The PDK used here is ASAP7 with modified .lib files: the timing, capacitance and power values were changed, while the .lef, .gds and wire RC files are unchanged. All results below are for the modified .lib, and differ from what the original PDK gives.

### src/rtl/gb_cpu_alu16_seq.sv
// 16-bit ADD/INC/DEC sequencer for the SM83 core: runs the shared 8-bit ALU
// over two cycles (low byte, then high byte with carry) and registers result and flags.
package gb_cpu_alu16_pkg;
    typedef struct packed {
        logic z;
        logic n;
        logic h;
        logic c;
    } alu_flags_t;

    typedef enum logic [2:0] {
        ALU_NOP = 3'd0,
        ALU_ADD = 3'd1,
        ALU_ADC = 3'd2,
        ALU_SUB = 3'd3,
        ALU_SBC = 3'd4
    } alu_op_t;

    typedef struct packed {
        alu_op_t    op;
        logic [7:0] a;
        logic [7:0] b;
    } alu_instruction_t;
endpackage

module gb_cpu_alu16_seq
    import gb_cpu_alu16_pkg::*;
(
    input  logic             clk,
    input  logic             reset,
    input  logic             start,
    input  logic [1:0]       op,
    input  logic [15:0]      operand_a,
    input  logic [15:0]      operand_b,
    input  alu_flags_t       flags_i,
    output alu_instruction_t alu_instr_o,
    output alu_flags_t       alu_flags_o,
    input  logic [7:0]       alu_out_i,
    input  alu_flags_t       alu_flags_i,
    output logic             busy,
    output logic             done,
    output logic [15:0]      result,
    output alu_flags_t       flags_o
);
    typedef enum logic [1:0] {
        S_IDLE = 2'd0,
        S_LO   = 2'd1,
        S_HI   = 2'd2,
        S_FIN  = 2'd3
    } state_t;

    localparam logic [1:0] OP_ADD16   = 2'b00;
    localparam logic [1:0] OP_ADDSPE8 = 2'b01;
    localparam logic [1:0] OP_INC16   = 2'b10;
    localparam logic [1:0] OP_DEC16   = 2'b11;

    state_t           state_q, state_d;
    logic [1:0]       op_q, op_d;
    logic [15:0]      a_q, a_d;
    logic [15:0]      b_q, b_d;
    alu_flags_t       fcap_q, fcap_d;
    logic [7:0]       res_lo_q, res_lo_d;
    logic             h_lo_q, h_lo_d;
    logic             c_lo_q, c_lo_d;
    logic [15:0]      result_q, result_d;
    alu_flags_t       flags_q, flags_d;
    logic             busy_q, busy_d;
    logic             done_q, done_d;
    alu_instruction_t alu_instr_s;
    alu_flags_t       alu_flags_s;
    logic             unused_s;

    // Next-state, operand capture and ALU drive for each byte phase.
    always_comb begin
        state_d            = state_q;
        op_d               = op_q;
        a_d                = a_q;
        b_d                = b_q;
        fcap_d             = fcap_q;
        res_lo_d           = res_lo_q;
        h_lo_d             = h_lo_q;
        c_lo_d             = c_lo_q;
        result_d           = result_q;
        flags_d            = flags_q;
        busy_d             = 1'b0;
        done_d             = 1'b0;
        alu_instr_s.op     = ALU_NOP;
        alu_instr_s.a      = 8'h00;
        alu_instr_s.b      = 8'h00;
        alu_flags_s        = 4'b0000;
        case (state_q)
            S_IDLE: begin
                if (start) begin
                    state_d = S_LO;
                    op_d    = op;
                    a_d     = operand_a;
                    b_d     = operand_b;
                    fcap_d  = flags_i;
                    busy_d  = 1'b1;
                end else begin
                    state_d = S_IDLE;
                end
            end
            S_LO: begin
                alu_flags_s   = fcap_q;
                alu_flags_s.c = 1'b0;
                alu_instr_s.a = a_q[7:0];
                case (op_q)
                    OP_ADD16, OP_ADDSPE8: begin
                        alu_instr_s.op = ALU_ADD;
                        alu_instr_s.b  = b_q[7:0];
                    end
                    OP_INC16: begin
                        alu_instr_s.op = ALU_ADD;
                        alu_instr_s.b  = 8'h01;
                    end
                    default: begin
                        alu_instr_s.op = ALU_SUB;
                        alu_instr_s.b  = 8'h01;
                    end
                endcase
                res_lo_d = alu_out_i;
                h_lo_d   = alu_flags_i.h;
                c_lo_d   = alu_flags_i.c;
                state_d  = S_HI;
                busy_d   = 1'b1;
            end
            S_HI: begin
                alu_flags_s   = fcap_q;
                alu_flags_s.c = c_lo_q;
                alu_instr_s.a = a_q[15:8];
                case (op_q)
                    OP_ADD16: begin
                        alu_instr_s.op = ALU_ADC;
                        alu_instr_s.b  = b_q[15:8];
                        flags_d.z      = fcap_q.z;
                        flags_d.n      = 1'b0;
                        flags_d.h      = alu_flags_i.h;
                        flags_d.c      = alu_flags_i.c;
                    end
                    OP_ADDSPE8: begin
                        // e8 is signed: the high byte adds its sign extension
                        alu_instr_s.op = ALU_ADC;
                        alu_instr_s.b  = {8{b_q[7]}};
                        flags_d.z      = 1'b0;
                        flags_d.n      = 1'b0;
                        flags_d.h      = h_lo_q;
                        flags_d.c      = c_lo_q;
                    end
                    OP_INC16: begin
                        alu_instr_s.op = ALU_ADC;
                        alu_instr_s.b  = 8'h00;
                        flags_d        = fcap_q;
                    end
                    default: begin
                        alu_instr_s.op = ALU_SBC;
                        alu_instr_s.b  = 8'h00;
                        flags_d        = fcap_q;
                    end
                endcase
                result_d = {alu_out_i, res_lo_q};
                state_d  = S_FIN;
                done_d   = 1'b1;
            end
            S_FIN: begin
                state_d = S_IDLE;
            end
            default: begin
                state_d = S_IDLE;
            end
        endcase
    end

    // State and datapath registers with synchronous reset.
    always_ff @(posedge clk) begin
        if (reset) begin
            state_q  <= S_IDLE;
            op_q     <= 2'b00;
            a_q      <= 16'h0000;
            b_q      <= 16'h0000;
            fcap_q   <= 4'b0000;
            res_lo_q <= 8'h00;
            h_lo_q   <= 1'b0;
            c_lo_q   <= 1'b0;
            result_q <= 16'h0000;
            flags_q  <= 4'b0000;
            busy_q   <= 1'b0;
            done_q   <= 1'b0;
        end else begin
            state_q  <= state_d;
            op_q     <= op_d;
            a_q      <= a_d;
            b_q      <= b_d;
            fcap_q   <= fcap_d;
            res_lo_q <= res_lo_d;
            h_lo_q   <= h_lo_d;
            c_lo_q   <= c_lo_d;
            result_q <= result_d;
            flags_q  <= flags_d;
            busy_q   <= busy_d;
            done_q   <= done_d;
        end
    end

    assign alu_instr_o = alu_instr_s;
    assign alu_flags_o = alu_flags_s;
    assign busy        = busy_q;
    assign done        = done_q;
    assign result      = result_q;
    assign flags_o     = flags_q;
    assign unused_s    = ^{alu_flags_i.z, alu_flags_i.n};
endmodule

### config.mk
export PLATFORM = asap7
export DESIGN_NAME = gb_cpu_alu16_seq
export DESIGN_NICKNAME = d
export VERILOG_FILES = /design/src/rtl/gb_cpu_alu16_seq.sv
export SDC_FILE = /design/constraint.sdc
export NUM_CORES = 1
export LEC_CHECK = 0
export BC_NLDM_LIB_FILES = /design/modified/asap7sc7p5t_AO_RVT_FF_nldm_211120.lib /design/modified/asap7sc7p5t_INVBUF_RVT_FF_nldm_220122.lib /design/modified/asap7sc7p5t_OA_RVT_FF_nldm_211120.lib /design/modified/asap7sc7p5t_SIMPLE_RVT_FF_nldm_211120.lib /design/modified/asap7sc7p5t_SEQ_RVT_FF_nldm_220123.lib
export BUFFER_PORTS_ARGS = -buffer_cell BUFx4_ASAP7_75t_R
export CORE_MARGIN = 1
export CORE_UTILIZATION = 49
export CORNER = BC
export CTS_CLUSTER_SIZE = 16
export DETAILED_ROUTE_END_ITERATION = 6
export HOLD_SLACK_MARGIN = 3.0
export PLACE_DENSITY = 0.78
export SYNTH_ARGS = -nofsm -noshare
export SYNTH_HDL_FRONTEND = slang
export SYNTH_SLANG_ARGS = --single-unit
### constraint.sdc
# times in ps, capacitances in fF
create_clock -name clk -period 230 [get_ports clk]
set_input_delay 34.5 -clock clk [delete_from_list [all_inputs] [get_ports clk]]
set_output_delay 34.5 -clock clk [all_outputs]
set_load 5 [all_outputs]
### asap7_excerpts/config.mk
# Some lines of asap7/config.mk
# The design's config.mk overrides what is set with ?=.
export DONT_USE_CELLS          = *x1p*_ASAP7* *xp*_ASAP7*
export DONT_USE_CELLS          += SDF* ICG*
export MIN_ROUTING_LAYER       ?= M2
export MIN_CLK_ROUTING_LAYER   ?= M4
export MAX_ROUTING_LAYER       ?= M7
### asap7_excerpts/tech.lef
# Some lines of asap7/lef/asap7_tech_1x_201209.lef
LAYER M2
  TYPE ROUTING ;
  DIRECTION HORIZONTAL ;
  WIDTH 0.018 ;
  PITCH 0.045 0.036 ;
END M2
LAYER M3
  TYPE ROUTING ;
  DIRECTION VERTICAL ;
  PITCH 0.036 ;
  WIDTH 0.018 ;
END M3
LAYER M4
  TYPE ROUTING ;
  DIRECTION HORIZONTAL ;
  PITCH 0.048 ;
  WIDTH 0.024 ;
END M4
LAYER M5
  TYPE ROUTING ;
  DIRECTION VERTICAL ;
  PITCH 0.048 ;
  WIDTH 0.024 ;
END M5
LAYER M6
  TYPE ROUTING ;
  DIRECTION HORIZONTAL ;
  PITCH 0.064 ;
  WIDTH 0.032 ;
END M6
LAYER M7
  TYPE ROUTING ;
  DIRECTION VERTICAL ;
  PITCH 0.064 ;
  WIDTH 0.032 ;
  TYPE ROUTING ;
  DIRECTION VERTICAL ;
END M7
# Some lines of asap7/lef/asap7sc7p5t_28_R_1x_220121a.lef
SITE asap7sc7p5t
  CLASS CORE ;
  SIZE 0.054 BY 0.270 ;
END asap7sc7p5t
### asap7_excerpts/setRC.tcl
# Some lines of asap7/setRC.tcl
# kohm/um and fF/um, for estimates until the routed wires are extracted.
set_layer_rc -layer M2 -resistance 4.62311E-02 -capacitance 1.84542E-01
set_layer_rc -layer M3 -resistance 3.63251E-02 -capacitance 1.53955E-01
set_layer_rc -layer M4 -resistance 2.03083E-02 -capacitance 1.89434E-01
set_layer_rc -layer M5 -resistance 1.93005E-02 -capacitance 1.71593E-01
set_layer_rc -layer M6 -resistance 1.18619E-02 -capacitance 1.76146E-01
set_layer_rc -layer M7 -resistance 1.25311E-02 -capacitance 1.47030E-01
set_wire_rc -signal -resistance 3.23151E-02 -capacitance 1.73323E-01
set_wire_rc -clock -resistance 5.13971E-02 -capacitance 1.44549E-01
### asap7_excerpts/modified/cells.lib
/* Modified .lib (not the original ASAP7 values) */
/* An excerpt, not the whole library; the values are the modified ones that the flow read. Cells:
   for some kinds of gate, the type with the most total area after synthesis of the first run. It
   also covers part of the worst setup path after layout of the first run. Some of that path's arcs
   have their delay table, with only the index points near the path's slews and loads. The other
   tables are samples, cut to their first index points. Units and nominal conditions, the same in
   each file, are given once. Everything else is left out. */
/* /design/modified/asap7sc7p5t_AO_RVT_FF_nldm_211120.lib (modified) */
library (asap7sc7p5t_AO_RVT_FF_nldm_211120) {
  delay_model : table_lookup;
  capacitive_load_unit (1,ff);
  leakage_power_unit : "1pW";
  time_unit : "1ps";
  voltage_unit : "1V";
  nom_voltage : 0.77;
  lu_table_template (delay_template_7x7_x1) {
    variable_1 : input_net_transition;
    variable_2 : total_output_net_capacitance;
  }
  cell (AO21x1_ASAP7_75t_R) {
    area : 0.08748;
    leakage_power () {
      value : 64.7919;
    }
    pin (Y) {
      direction : output;
      function : "(A1 * A2) + (B)";
    }
    pin (A1) {
      direction : input;
      capacitance : 0.576607;
    }
    pin (A2) {
      direction : input;
      capacitance : 0.589781;
    }
    pin (B) {
      direction : input;
      capacitance : 0.590051;
    }
  }
  cell (AOI21x1_ASAP7_75t_R) {
    area : 0.11664;
    pin (Y) {
      direction : output;
      function : "(!A1 * !B) + (!A2 * !B)";
      timing () {
        related_pin : "A1";
        timing_sense : negative_unate;
        timing_type : combinational;
        cell_fall (delay_template_7x7_x1) {
          index_1 ("20, 40");
          index_2 ("0.72, 1.44, 2.88");
          values ( \
            "18.9029, 23.0041, 29.8272", \
            "23.6347, 29.0285, 38.0506" \
          );
        }
      }
    }
    pin (A1) {
      direction : input;
      capacitance : 1.153;
    }
    pin (A2) {
      direction : input;
      capacitance : 1.01349;
    }
    pin (B) {
      direction : input;
      capacitance : 1.15471;
    }
  }
}
/* /design/modified/asap7sc7p5t_INVBUF_RVT_FF_nldm_220122.lib (modified) */
library (asap7sc7p5t_INVBUF_RVT_FF_nldm_211120) {
  lu_table_template (delay_template_7x7_x1) {
    variable_1 : input_net_transition;
    variable_2 : total_output_net_capacitance;
  }
  cell (BUFx2_ASAP7_75t_R) {
    area : 0.0729;
    leakage_power () {
      value : 58.2757;
    }
    pin (Y) {
      direction : output;
      function : "A";
    }
    pin (A) {
      direction : input;
      capacitance : 0.444322;
    }
  }
  cell (BUFx6f_ASAP7_75t_R) {
    area : 0.1458;
    pin (Y) {
      direction : output;
      function : "A";
      timing () {
        related_pin : "A";
        timing_sense : positive_unate;
        timing_type : combinational;
        cell_rise (delay_template_7x7_x1) {
          index_1 ("20, 40");
          index_2 ("5.76, 11.52");
          values ( \
            "33.8302, 39.6502", \
            "40.8372, 46.803" \
          );
        }
        cell_fall (delay_template_7x7_x1) {
          index_1 ("20, 40, 80");
          index_2 ("2.88, 5.76");
          values ( \
            "32.7168, 35.9886", \
            "41.5009, 44.9541", \
            "53.8221, 57.5773" \
          );
        }
      }
    }
    pin (A) {
      direction : input;
      capacitance : 1.02653;
    }
  }
  cell (INVx1_ASAP7_75t_R) {
    area : 0.04374;
    leakage_power () {
      value : 29.3546;
    }
    pin (Y) {
      direction : output;
      function : "!A";
    }
    pin (A) {
      direction : input;
      capacitance : 0.635856;
    }
  }
  cell (INVx2_ASAP7_75t_R) {
    area : 0.05832;
    pin (Y) {
      direction : output;
      function : "!A";
      timing () {
        related_pin : "A";
        timing_sense : negative_unate;
        timing_type : combinational;
        cell_fall (delay_template_7x7_x1) {
          index_1 ("40, 80");
          index_2 ("1.44, 2.88, 5.76");
          values ( \
            "16.4047, 23.4877, 34.1801", \
            "20.2688, 29.6655, 43.8765" \
          );
        }
      }
    }
    pin (A) {
      direction : input;
      capacitance : 1.22802;
    }
  }
}
/* /design/modified/asap7sc7p5t_OA_RVT_FF_nldm_211120.lib (modified) */
library (asap7sc7p5t_OA_RVT_FF_nldm_211120) {
  lu_table_template (delay_template_7x7_x1) {
    variable_1 : input_net_transition;
    variable_2 : total_output_net_capacitance;
  }
  power_lut_template (power_template_7x7_x1) {
    variable_1 : input_transition_time;
    variable_2 : total_output_net_capacitance;
  }
  cell (OA211x2_ASAP7_75t_R) {
    area : 0.11664;
    leakage_power () {
      value : 48.3428;
    }
    pin (Y) {
      direction : output;
      function : "(A1 * B * C) + (A2 * B * C)";
      timing () {
        related_pin : "A1";
        timing_sense : positive_unate;
        timing_type : combinational;
        cell_rise (delay_template_7x7_x1) {
          index_1 ("5, 10, 20");
          index_2 ("1.44, 2.88, 5.76");
          values ( \
            "21.1013, 24.2454, 29.4383", \
            "22.6488, 25.6886, 30.9064", \
            "25.6282, 28.7418, 33.94" \
          );
        }
      }
      internal_power () {
        related_pin : "C";
        when : "(!A1 * A2 * B)";
        rise_power (power_template_7x7_x1) {
          index_1 ("5, 10");
          index_2 ("1.44, 2.88");
          values ( \
            "0.314432, 0.322652", \
            "0.311516, 0.319458" \
          );
        }
      }
    }
    pin (A1) {
      direction : input;
      capacitance : 0.400463;
    }
    pin (A2) {
      direction : input;
      capacitance : 0.42211;
    }
    pin (B) {
      direction : input;
      capacitance : 0.323393;
    }
    pin (C) {
      direction : input;
      capacitance : 0.330973;
    }
  }
}
/* /design/modified/asap7sc7p5t_SIMPLE_RVT_FF_nldm_211120.lib (modified) */
library (asap7sc7p5t_SIMPLE_RVT_FF_nldm_250407) {
  lu_table_template (delay_template_7x7) {
    variable_1 : input_net_transition;
    variable_2 : total_output_net_capacitance;
  }
  power_lut_template (power_template_7x7) {
    variable_1 : input_transition_time;
    variable_2 : total_output_net_capacitance;
  }
  cell (AND2x2_ASAP7_75t_R) {
    area : 0.08748;
    cell_leakage_power : 76.7672;
    leakage_power () {
      value : 76.7672;
    }
    pin (Y) {
      direction : output;
      function : "(A * B)";
      timing () {
        related_pin : "A";
        timing_sense : positive_unate;
        timing_type : combinational;
        cell_rise (delay_template_7x7) {
          index_1 ("5, 10");
          index_2 ("1.44, 2.88");
          values ( \
            "29.0264, 33.9966", \
            "30.9638, 35.9293" \
          );
        }
      }
    }
    pin (A) {
      direction : input;
      capacitance : 0.52594;
    }
    pin (B) {
      direction : input;
      capacitance : 0.53662;
    }
  }
  cell (NAND2x1_ASAP7_75t_R) {
    area : 0.08748;
    cell_leakage_power : 43.0835;
    leakage_power () {
      value : 43.0835;
    }
    pin (Y) {
      direction : output;
      function : "(!A) + (!B)";
      internal_power () {
        related_pin : "B";
        rise_power (power_template_7x7) {
          index_1 ("5, 10");
          index_2 ("0.72, 1.44");
          values ( \
            "0.222733, 0.243519", \
            "0.203146, 0.22118" \
          );
        }
      }
    }
    pin (A) {
      direction : input;
      capacitance : 0.744496;
    }
    pin (B) {
      direction : input;
      capacitance : 0.745579;
    }
  }
  cell (NAND2x2_ASAP7_75t_R) {
    area : 0.1458;
    pin (Y) {
      direction : output;
      function : "(!A) + (!B)";
      timing () {
        related_pin : "B";
        timing_sense : negative_unate;
        timing_type : combinational;
        cell_rise (delay_template_7x7) {
          index_1 ("10, 20, 40");
          index_2 ("1.44, 2.88, 5.76");
          values ( \
            "10.5376, 13.3557, 18.6885", \
            "13.5265, 17.2432, 23.1659", \
            "17.916, 22.747, 30.5212" \
          );
        }
      }
    }
    pin (A) {
      direction : input;
      capacitance : 1.44837;
    }
    pin (B) {
      direction : input;
      capacitance : 1.53301;
    }
  }
  cell (NOR2x1_ASAP7_75t_R) {
    area : 0.08748;
    cell_leakage_power : 31.1936;
    leakage_power () {
      value : 31.1936;
    }
    pin (Y) {
      direction : output;
      function : "(!A * !B)";
      timing () {
        related_pin : "A";
        timing_sense : negative_unate;
        timing_type : combinational;
        cell_rise (delay_template_7x7) {
          index_1 ("5, 10");
          index_2 ("0.72, 1.44");
          values ( \
            "8.03138, 10.2675", \
            "9.47399, 11.7814" \
          );
        }
      }
    }
    pin (A) {
      direction : input;
      capacitance : 0.762608;
    }
    pin (B) {
      direction : input;
      capacitance : 0.772933;
    }
  }
  cell (OR3x1_ASAP7_75t_R) {
    area : 0.08748;
    cell_leakage_power : 38.5876;
    leakage_power () {
      value : 38.5876;
    }
    pin (Y) {
      direction : output;
      function : "(A) + (B) + (C)";
      timing () {
        related_pin : "A";
        timing_sense : positive_unate;
        timing_type : combinational;
        cell_rise (delay_template_7x7) {
          index_1 ("5, 10");
          index_2 ("0.72, 1.44");
          values ( \
            "13.8799, 16.7719", \
            "15.8352, 18.7308" \
          );
        }
      }
    }
    pin (A) {
      direction : input;
      capacitance : 0.490271;
    }
    pin (B) {
      direction : input;
      capacitance : 0.45989;
    }
    pin (C) {
      direction : input;
      capacitance : 0.484701;
    }
  }
}
/* /design/modified/asap7sc7p5t_SEQ_RVT_FF_nldm_220123.lib (modified) */
library (asap7sc7p5t_SEQ_RVT_FF_nldm_220123) {
  lu_table_template (delay_template_7x7) {
    variable_1 : input_net_transition;
    variable_2 : total_output_net_capacitance;
  }
  power_lut_template (passive_power_template_7x1) {
    variable_1 : input_transition_time;
  }
  cell (DFFHQNx1_ASAP7_75t_R) {
    area : 0.2916;
    leakage_power () {
      value : 103.982;
    }
    pin (QN) {
      direction : output;
      function : "IQN";
      timing () {
        related_pin : "CLK";
        timing_sense : non_unate;
        timing_type : rising_edge;
        cell_rise (delay_template_7x7) {
          index_1 ("20, 40, 80");
          index_2 ("2.88, 5.76");
          values ( \
            "56.4715, 67.5044", \
            "60.9606, 71.9922", \
            "66.7987, 77.8319" \
          );
        }
      }
    }
    pin (CLK) {
      direction : input;
      capacitance : 0.386287;
      internal_power () {
        when : "(!D * !QN)";
        fall_power (passive_power_template_7x1) {
          index_1 ("5, 10, 20");
          values ( \
            "0.715339, 0.709565, 0.704426" \
          );
        }
      }
    }
    pin (D) {
      direction : input;
      capacitance : 0.459799;
    }
    ff (IQN,IQNN) {
      clocked_on : "CLK";
      next_state : "!D";
    }
  }
}
Results with the modified .lib:
**Word-level counts from Yosys, hierarchy flattened**

Index checks and enable logic that the tools add are counted.

- Reduce and logical (&&, ||, !) cells: 5
- Multiplexer cells: 12
- Eq/ne operators: 5

Operator list:

| kind | number |
|---|---|
| one-hot mux 19 bit (2 select lines) | 1 |
| one-hot mux 4 bit (2 select lines) | 2 |
| one-hot mux 8 bit (2 select lines) | 1 |
| 2-to-1 mux 8 bit | 1 |
| one-hot mux 2 bit (4 select lines) | 1 |
| == test 2 bit (second input constant) | 3 |
| == test 2 x 1 -> 1 bit (second input constant) | 2 |
| logical NOT 2 bit | 2 |
| 2-to-1 mux 1 bit | 3 |
| 2-to-1 mux 3 bit | 1 |
| OR reduction 3 bit | 1 |
| 2-to-1 mux 2 bit | 1 |
| one-hot mux 1 bit (2 select lines) | 1 |
| AND reduction 2 bit | 1 |
| OR reduction 2 bit | 1 |

- Input port bits: 53
- Word-level logic and storage cells: 40
- Output and inout bits: 45
- Register bits: 72

**Logic depth before layout (Yosys ltp)**

Gate-level depths: netlist of the first run.

- Depth in word-level cells: 4
- Mapped depth: 7
- Depth with buffers taken out: 4

**Worst setup path after synthesis of the first run**

Ideal clock, no wire load.

- Path kind: register to output
- Start: register state_q[1]
- End: output port alu_instr_o[6] (netlist name)
- Setup slack: -47.6 ps
- Data arrival time: 243.1 ps
- Buffers on the path: 3
- Required time: 195.5 ps
- Cell stages (with the launch flop): 7
- Cells stage by stage: DFFHQNx1 > INVx2 > BUFx6f > NAND2x1 > BUFx3 > BUFx3 > OAI22x1

RTL lines:

| what | line | source |
|---|---|---|
| from (decl) | 57 | `state_t state_q, state_d;` |
| from (signal assigned) | 190 | `state_q <= state_d;` |
| to (decl) | 36 | `output alu_instruction_t alu_instr_o,` |

**Use of the excerpt's cells after synthesis of the first run**

Cells by type:

| cell type | number | area of all instances (µm²) |
|---|---|---|
| DFFHQNx1 | 72 | 20.995 |
| OA211x2 | 68 | 7.932 |
| NAND2x1 | 45 | 3.937 |
| BUFx2 | 47 | 3.426 |
| BUFx6f | 15 | 2.187 |
| OR3x1 | 20 | 1.750 |
| INVx1 | 37 | 1.618 |
| AO21x1 | 11 | 0.962 |
| AOI21x1 | 4 | 0.467 |
| NOR2x1 | 3 | 0.262 |
| AND2x2 | 2 | 0.175 |
| INVx2 | 3 | 0.175 |
| NAND2x2 | 1 | 0.146 |
| other types (10) | 67 | 7.509 |
| all cells | 395 | 51.540 |

**Cell delays on the worst setup path of the routed design of the first run**

Extracted parasitics: loads include the wires, and delays are computed at the effective capacitance, not at the whole load.

- Path kind: register to output
- Launch clock arrival: 91.2 ps

Arcs:

| cell type | arc | transitions | wire delay to the input (ps) | slew at the input (ps) | output load (fF) | arc delay (ps) | arrival at the output (ps) |
|---|---|---|---|---|---|---|---|
| DFFHQNx1 | CLK to QN | rise to rise | 0.0 | 41.8 | 4.14 | 65.9 | 157.1 |
| INVx2 | A to Y | rise to fall | 0.2 | 41.1 | 2.81 | 23.3 | 180.6 |
| NAND2x2 | B to Y | fall to rise | 0.2 | 29.4 | 4.64 | 23.8 | 204.6 |
| BUFx6f | A to Y | rise to rise | 0.3 | 32.8 | 6.90 | 38.9 | 243.8 |
| AOI21x1 | A1 to Y | rise to fall | 1.3 | 22.9 | 1.58 | 24.5 | 269.5 |
| BUFx6f | A to Y | fall to fall | 0.3 | 34.5 | 5.22 | 41.7 | 311.5 |

- Data arrival time: 311.9 ps
- Required time: 195.5 ps
- Setup slack: -116.4 ps

Results with the modified .lib:
==> run_results.csv, run 1 <==
group,metric,value,unit
power,power_density,15600,mW/mm2
placed_design,dp_hpwl,699,um
sta,timing.final.ws_setup,-116,ps
synth,synthAdderAreaFrac,0,%
die,core-area,102,um2
outcome,violations,"negative setup slack",
routing,via_per_inst,6.32,
cells_and_area,nets,615,
synth,synth_comb_area_leader,"compound AO/OA/AOI/OAI gates",
synth,yosysTopAreaCellShare,40.7,%
clocking,clockBufferDepth,2,
setup_path,path_class,"flop to primary output",
clocking,clk_pin_slew_worst_paths,42,ps
cells_and_area,syn_to_final_growth,41.5,%
placed_design,port_buffers,95,
grt,track_usage,9.06,%
sta,period_share,151,%
setup_path,critPathMaxFanout,6,
routing,vias,4030,
synth,syn_area_per_cell,0.130,um2
synth,synth_warnings,1,
setup_path,crit_arrival,312,ps
synth,synthCells,395,
sta,setup_viol,98,
synth,synth_area_leader_cell,"DFFHQNx1",
routing,drc,0,
placed_design,place_inst,500,
sta,slew_headroom,78.5,%
sta,grt_setup_unrepaired,"true",
synth,yosys_register_bits,72,
routing,drt-pass1-iter-count,6,
sta,finalSetupTns,-8043,ps
sta,skew,6.86,ps
sta,period_needed,346,ps
grt,grt_pass1_vias,3693,
routing,routed_wl,1150,um
sta,max_freq,2890,MHz
cells_and_area,diodes,0,
worst_hold_path,hp-class,"input pin to flop",
synth,netlist_area,51.5,um2
placed_design,post_dp_cell_area,57.9,um2
power,total_power,1.14,mW
die,fp.dieArea,150,um2
clocking,clkSinkCount,72,
routing,first_iter_violations,76,
cells_and_area,final_cells,638,
sta,hold_viol_final,0,
grt,globalRouteOverflowTotal,0,
clocking,cts_tree,"built",
synth,synth.area.top_cells,"DFFHQNx1, OA211x2, NAND2x1, BUFx2, BUFx3",
synth,async_flop_share,0,%
die,rows,37,
setup_path,critical_path.startpoint_type,"flop",
power,leakage,33.8,nW
synth,yosysUniqueCellTypes,23,
synth,ys.flop_type,"DFFHQNx1",
setup_path,worstPathRequired,196,ps
grt,grt_pass1_wl,1750,um
die,die_x,12.3,um
clocking,cts_buffers,9,
setup_path,end_kind,"primary output",
die,die_h,12.3,um
grt,grt_max_degree,29,
synth,synth_xor_area_share,0,%
routing,ant_nets,0,
placed_design,preCtsSetupSlack,-35.4,ps
cells_and_area,stdcell_area,72.9,um2
outcome,status,"finished, violations left",
clocking,clk_latency,91,ps
clocking,root_buffer,"BUFx2",
power,ir_worst_vdd,5.46,mV
placed_design,gp_congestion,0.563,
clocking,htree_levels,3,
cells_and_area,drive_above_1_share,68.1,%
die,io_pins,98,
routing,avgRoutedWirePerCell,1.81,um
synth,synth.most_common_cell,"DFFHQNx1",
die,start_util,50.6,%
synth,syn_nets,448,
sta,finalMaxSlewViolations,0,
synth,synth-compound-area-share,25.6,%
job,drv_cap,0,
synth,synth_commonest_cells,"DFFHQNx1, OA211x2, BUFx2",
synth,seq_area_frac_synth,40.7,%
sta,tightest_slew,68.8,ps
synth,synthSimpleGateAreaFrac,12.9,%
==> report_power, final <==
part | internal [mW] | switching [mW] | total (mW)
Combinational | 0.237 | 0.144 | 0.382
Sequential | 0.520 | 0.0274 | 0.547
Clock | 0.0798 | 0.127 | 0.207
==> critical path: stages (launching register included) <==
cell      delay, ps
DFFHQNx1         66
INVx2            23
NAND2x2          24
BUFx6f           39
AOI21x1          24
BUFx6f           42
==> kinds of logic (layout without fill, tap and decap cells) <==
kind of cell	count (synthesis)	after routing
flops	72	72
compound gates	112	112
buf+inv	136	303
simple gates	75	77
==> metrics by stage <==
stage               utilization [%]  hold WS (ps)
finish                         71.5          9.23
global route                   71.5          3.04
CTS                            66.1          3.26
detailed placement             56.8          59.9
global placement               56.8          60.6
floorplan                         -          30.8
==> final timing paths <==
check	from	end	slack (ps)	depth (start not counted)
worst max-delay path	state_q[0]	alu_flags_o[2]	-116	5
worst min-delay path	operand_a[0]	a_q[0]	9	3
worst max register to register	state_q[1]	b_q[0]	-102	9
worst min register to register	res_lo_q[0]	result[0]	62	2
==> layout make-up <==
| cell class | instances | area, um2 |
|---|---|---|
| inverters | 40 | 2.19 |
| repair buffers | 250 | 26.2 |
| multi-input cells | 189 | 20.3 |
| fillers | 437 | 29.0 |
| clock inverters | 1 | 0.0729 |
| clock buffers | 12 | 0.977 |
| flip-flops and latches | 72 | 21.0 |
| well taps | 74 | 2.16 |
==> layout by cell type (no fill, tap or decap) <==
master	n
BUFx2	101
DFFHQNx1	71
BUFx6f	70
OA211x2	68
BUFx4	50
NAND2x1	43
BUFx3	32
INVx2	27
OR3x1	20
OAI22x1	14
INVx1	12
AO21x1	10
OA21x2	10
AOI21x1	4
BUFx4f	4
BUFx12f	4
NAND2x2	3
OR3x2	3
NOR2x2	2
AND3x1	2
OA22x2	2
AOI211x1	2
INVx4	1
OAI21x1	1
NOR2x1	1
AO21x2	1
AND2x4	1
AND2x2	1
OR2x2	1
BUFx8	1
INVx3	1
DFFHQNx2	1
==> metal layers <==
layer	wire length, um	global-route usage, %	vias up
M5	63	4.26	2
M4	85	2.46	75
M2	427	19.0	2098
M1	-	-	1608
M3	576	18.5	247
M7	0	0	-
M6	0	0	0
==> registers in the layout, indices dropped and copies added, names as in the netlist, 2 cells and up <==
name / flops
a_q: 16
b_q: 16
result: 16
res_lo_q: 8
fcap_q: 4
flags_o: 4
op_q: 2
state_q: 2
==> what timing repair did <==
item | CTS | global route
hold buffers | 44 | 46
resized for setup | 146 | 22
setup buffers | 7 | 19
hold endpoints to repair | 46 | 51
pin swaps | 13 | 13
cloned | 11 | 0
setup endpoints to repair | 105 | 114
(Power assumes the default switching activity.)
==> run 2: changes to the inputs <==
Settings changed: HOLD_SLACK_MARGIN 3.0 to 10.0.
Results with the modified .lib:
==> run 2 against run 1 <==
  * The run still ends with negative setup slack unresolved
  * Via count is 0.12% higher
  * Combinational power hardly changed
  * Global-route usage is 0.36 points higher
  * Sequential power hardly changed
  * Design area hardly changed
  * Register-to-register slack worse by 2 ps
  * Die area stayed put
  * Core utilization hardly changed
  * Non-clock buffer count is 1 higher
  * Clock-buffer cell count stayed put
  * Largest cell class unchanged
==> run_results.csv, run 2 (synthesis results as in run 1) <==
group,metric,value,unit
outcome,status,"finished, violations left",
outcome,violations,"negative setup slack",
power,ir_worst_vdd,5.53,mV
die,die_h,12.3,um
power,switchingPower,296,uW
worst_hold_path,hp-class,"input pin to flop",
sta,period_needed,344,ps
cells_and_area,diodes,0,
cells_and_area,syn_to_final_growth,41.6,%
routing,drc,0,
grt,track_usage,9.42,%
sta,grt_setup_unrepaired,"true",
grt,grt_pass1_wl,1820,um
sta,setup_viol,97,
cells_and_area,final_cell_mix,"BUFx2, DFFHQNx1, BUFx6f",
cells_and_area,stdcell_area,73.0,um2
die,core-area,102,um2
die,rows,37,
routing,drt-pass1-iter-count,4,
setup_path,end_kind,"primary output",
power,combPwrFrac,33.7,%
sta,tightest_slew,68.5,ps
die,start_util,50.6,%
worst_hold_path,min_path_cells,4,
sta,timing.final.ws_setup,-114,ps
cells_and_area,layout_commonest_cell,"BUFx2",
routing,first_iter_violations,74,
sta,period_share,150,%
die,fp.dieArea,150,um2
placed_design,dp_hpwl,699,um
sta,holdWs,33.5,ps
power,leakage,33.7,nW
routing,avgRoutedWirePerCell,1.79,um
power,switching_share,26.1,%
placed_design,preCtsSetupSlack,-35.4,ps
clocking,clkSinkCount,72,
clocking,htree_levels,3,
clocking,cts_tree,"built",
setup_path,path_class,"flop to primary output",
setup_path,critPathMaxFanout,6,
placed_design,post_dp_cell_area,57.9,um2
clocking,clockBufferDepth,2,
setup_path,worstPathRequired,196,ps
power,total_power,1.13,mW
sta,finalMaxSlewViolations,0,
routing,routed_wl,1140,um
sta,hold_viol_final,0,
setup_path,critical_path.startpoint_type,"flop",
sta,skew,6.54,ps
power,internal-power,837,uW
job,drv_cap,0,
placed_design,port_buffers,95,
routing,vias,4035,
sta,max_freq,2910,MHz
clocking,root_buffer,"BUFx2",
cells_and_area,drive_above_1_share,68.1,%
grt,grt_pass1_vias,3946,
power,power_density,15500,mW/mm2
routing,ant_nets,0,
clocking,cts_buffers,9,
die,io_pins,98,
clocking,clk_latency,90,ps
grt,globalRouteOverflowTotal,0,
setup_path,crit_arrival,310,ps
setup_path,ff2ff_path_depth,9,
routing,via_per_inst,6.31,
power,clockPowerShare,18.0,%
placed_design,gp_congestion,0.563,
die,die_x,12.3,um
cells_and_area,nets,616,
power,seqPwrFrac,48.3,%
sta,slew_headroom,78.6,%
clocking,clk_pin_slew_worst_paths,42,ps
grt,grt_max_degree,29,
-- run 2: through the flow --
stage | setup TNS [ps] | std cells | util [%]
floorplan | -840 | 395 | -
global placement | -973 | 500 | 56.8
detailed placement | -1155 | 500 | 56.8
CTS | -4499 | 623 | 69.6
global route | -8948 | 639 | 71.6
finish | -8142 | 639 | 71.6
-- run 2: final timing paths --
check,start,to,slack [ps]
max reg2reg,state_q[1],a_q[0],-104
max,state_q[0],alu_flags_o[1],-114
min reg2reg,res_lo_q[0],result[0],62
min,operand_a[15],a_q[15],33
-- run 2: per-layer routing --
layer / vias up / GRT usage (%) / share of wire [%] / wire [um]
M7: - / 0 / 0 / 0
M6: 0 / 0 / 0 / 0
M5: 0 / 4.64 / 5.6 / 64
M4: 74 / 2.91 / 7.5 / 86
M3: 229 / 19.0 / 50 / 570
M2: 2122 / 19.4 / 37 / 423
M1: 1610 / - / - / -
-- run 2: final cells by class --
cell class / instances / area (um2)
clock buffers: 12 / 0.977
clock inverters: 1 / 0.0729
fillers: 448 / 29.0
inverters: 40 / 2.19
multi-input cells: 189 / 20.3
flip-flops and latches: 72 / 21.0
well taps: 74 / 2.16
repair buffers: 251 / 26.2
-- run 2: critical path, cell delays in order, from the launching register on --
cell and delay, ps:
DFFHQNx1 66, INVx2 23, NAND2x2 24, BUFx6f 39
AOI21x1 21, BUFx6f 44
-- run 2: power by group through the flow --
stage	Clock, mW	Combinational [mW]	Sequential, mW
floorplan	0	0.262	0.556
global placement	0	0.282	0.560
detailed placement	0	0.284	0.560
CTS	0.207	0.364	0.546
global route	0.225	0.396	0.550
finish	0.204	0.382	0.547
-- run 2: repair_timing --
action,CTS,global route
pin swaps,13,14
gates resized for setup,146,20
gates cloned,11,0
endpoints found under the hold margin,61,2
setup endpoints to repair,105,114
setup buffers,7,16
hold buffers,92,1
==> run 3: changes to the inputs <==
Settings changed: CORE_UTILIZATION 49 to 56, CTS_BUF_LIST set to BUFx2_ASAP7_75t_R, PLACE_DENSITY 0.78 to 0.84.
Clock period 230 ps to 350 ps, I/O delays scaled along.
Results with the modified .lib:
==> run 3 against run 2 <==
  * The run still ends with negative setup slack unresolved
  * Worst setup slack better by 91 ps
  * Core utilization shrank 1.7 points
  * Via count decreased by 11%
  * Critical path depth did not move
  * Clock skew hardly changed
  * Wire length down 12%
==> run_results.csv, run 3 (synthesis results as in run 1) <==
group,metric,value,unit
outcome,status,"finished, violations left",
outcome,violations,"negative setup slack",
routing,first_iter_violations,96,
routing,m3_length,511,um
sta,skew,6.58,ps
clocking,cts_buffers,9,
grt,grt_pass1_wl,1630,um
worst_hold_path,hold_path_end,"flags_o[2]",
setup_path,slowest_stage,"DFFHQNx2",
grt,track_usage,9.24,%
setup_path,crit_arrival,321,ps
power,switchingPower,189,uW
sta,period_share,107,%
setup_path,critPathMaxFanout,7,
power,ir_worst_vdd,3.52,mV
routing,routed_wl,1010,um
power,internal-power,506,uW
grt,globalRouteOverflowTotal,0,
routing,vias,3591,
sta,tightest_slew,209,ps
setup_path,worstPathRequired,298,ps
setup_path,r2r_slack,19,ps
power,clockPowerShare,18.9,%
grt,grt_pass1_vias,3634,
sta,max_freq,2680,MHz
setup_path,slowest_delay,69,ps
die,fp.dieArea,134,um2
sta,grt_setup_unrepaired,"true",
routing,drc,0,
clocking,clk_pin_slew_worst_paths,44,ps
clocking,clkSinkCount,72,
power,power_density,11000,mW/mm2
setup_path,end_kind,"primary output",
sta,finalMaxSlewViolations,0,
routing,m2Wirelength,353,um
routing,ant_nets,0,
sta,timing.final.ws_setup,-23.0,ps
power,leakage,27.3,nW
cells_and_area,final_cells,549,
sta,hold_viol_final,0,
clocking,root_buffer,"BUFx2",
grt,grt_max_degree,70,
setup_path,ff2ff_path_depth,7,
setup_path,path_class,"flop to primary output",
clocking,htree_levels,3,
setup_path,cp_common_cell,"BUFx6f",
die,die_h,11.6,um
setup_path,r2r-start,"state_q[1]",
die,rows,35,
worst_hold_path,min_from,"reset",
placed_design,place_inst,476,
cells_and_area,diodes,0,
setup_path,critical_path.startpoint_type,"flop",
sta,period_needed,373,ps
power,switching_share,27.2,%
routing,avgRoutedWirePerCell,1.84,um
power,total_power,695,uW
die,start_util,57.1,%
cells_and_area,drive_above_1_share,58.0,%
cells_and_area,stdcell_area,63.1,um2
clocking,cts_tree,"built",
sta,finalSetupTns,-198,ps
cells_and_area,nets,529,
sta,setup_viol,17,
placed_design,gp_congestion,0.544,
power,seqPwrFrac,51.7,%
worst_hold_path,hp-class,"input pin to flop",
placed_design,dp_hpwl,655,um
job,drv_cap,0,
placed_design,post_dp_cell_area,55.6,um2
power,combPwrFrac,29.4,%
clocking,clk_latency,89,ps
cells_and_area,final_cell_mix,"BUFx4, DFFHQNx1, OA211x2",
cells_and_area,layout_commonest_cell,"BUFx4",
placed_design,port_buffers,95,
die,io_pins,98,
cells_and_area,syn_to_final_growth,22.3,%
sta,holdWs,21.3,ps
setup_path,r2r-end,"b_q[11]",
sta,slew_headroom,34.7,%
cells_and_area,fill_cells,408,
worst_hold_path,min_path_cells,3,
setup_path,crit_chain,"BUFx6f -> NAND2x2 -> BUFx6f -> AOI21x1 -> BUFx6f",
routing,drt-pass1-iter-count,4,
routing,dr_wl_m4,93,um
clocking,clockBufferDepth,2,
routing,via_per_inst,6.54,
die,core-area,90.3,um2
die,die_x,11.6,um
## run 3: cell count changes in the layout (fill, tap and decap cells not counted), sizes merged
cell and change:
BUF -87, INV +3, OR3 -2
## run 3: layer usage
layer | vias up | track usage (%) | part of all wire [%]
M3 | 233 | 19.5 | 51
M4 | 65 | 3.78 | 9.2
M7 | - | 0 | 0
M6 | 0 | 0 | 0
M5 | 0 | 3.61 | 5.2
M1 | 1433 | - | -
M2 | 1860 | 18.2 | 35
## run 3: final cells by class
type	count	area [um2]	share of cell area, %
Clock buffer	10	0.729	1.16
Sequential cell	72	21.0	33.4
Tap cell	70	2.04	3.24
Clock inverter	4	0.262	0.416
Multi-Input combinational cell	187	20.1	31.8
Timing Repair Buffer	166	17.0	27.0
Inverter	40	1.92	3.05
## run 3: repair_timing
item,4_1_cts,5_1_grt
hold buffers,43,0
endpoints found under the hold margin,46,0
gates resized for setup,69,2
gates cloned,2,0
pin swaps,15,7
setup buffers,14,0
setup endpoints to repair,23,23
## run 3: critical path, delay by kind of cell (launching register included)
kind,cells,cell delay [ps]
AND/OR/NAND/NOR,1,21
flip-flops,1,69
AO/OA/AOI/OAI,1,21
buffers and inverters,3,119
## run 3: how the worst max path moves through the flow
stage,startpoint,endpoint,slack (ps)
2_1_floorplan,state_q[1],alu_instr_o[6],54
3_3_place_gp,state_q[1],alu_flags_o[1],23
3_5_place_dp,state_q[1],alu_flags_o[1],22
4_1_cts,state_q[1],alu_instr_o[7],-22
5_1_grt,state_q[1],alu_instr_o[7],-35
6_report,state_q[1],alu_flags_o[1],-23
## run 3: power groups by stage
stage / clock network (mW) / logic, mW / registers [mW]
final: 0.131 / 0.204 / 0.359
after global routing: 0.140 / 0.212 / 0.361
after detailed placement: 0 / 0.176 / 0.369
after global placement: 0 / 0.174 / 0.368
after floorplan: 0 / 0.168 / 0.365
after CTS: 0.132 / 0.204 / 0.359
## run 3: through the flow
step	setup WS, ps	utilization, %
global route	-35.0	69.8
finish	-23.0	69.8
detailed placement	22.3	61.5
floorplan	54.4	-
CTS	-22.5	69.7
global placement	22.6	61.5
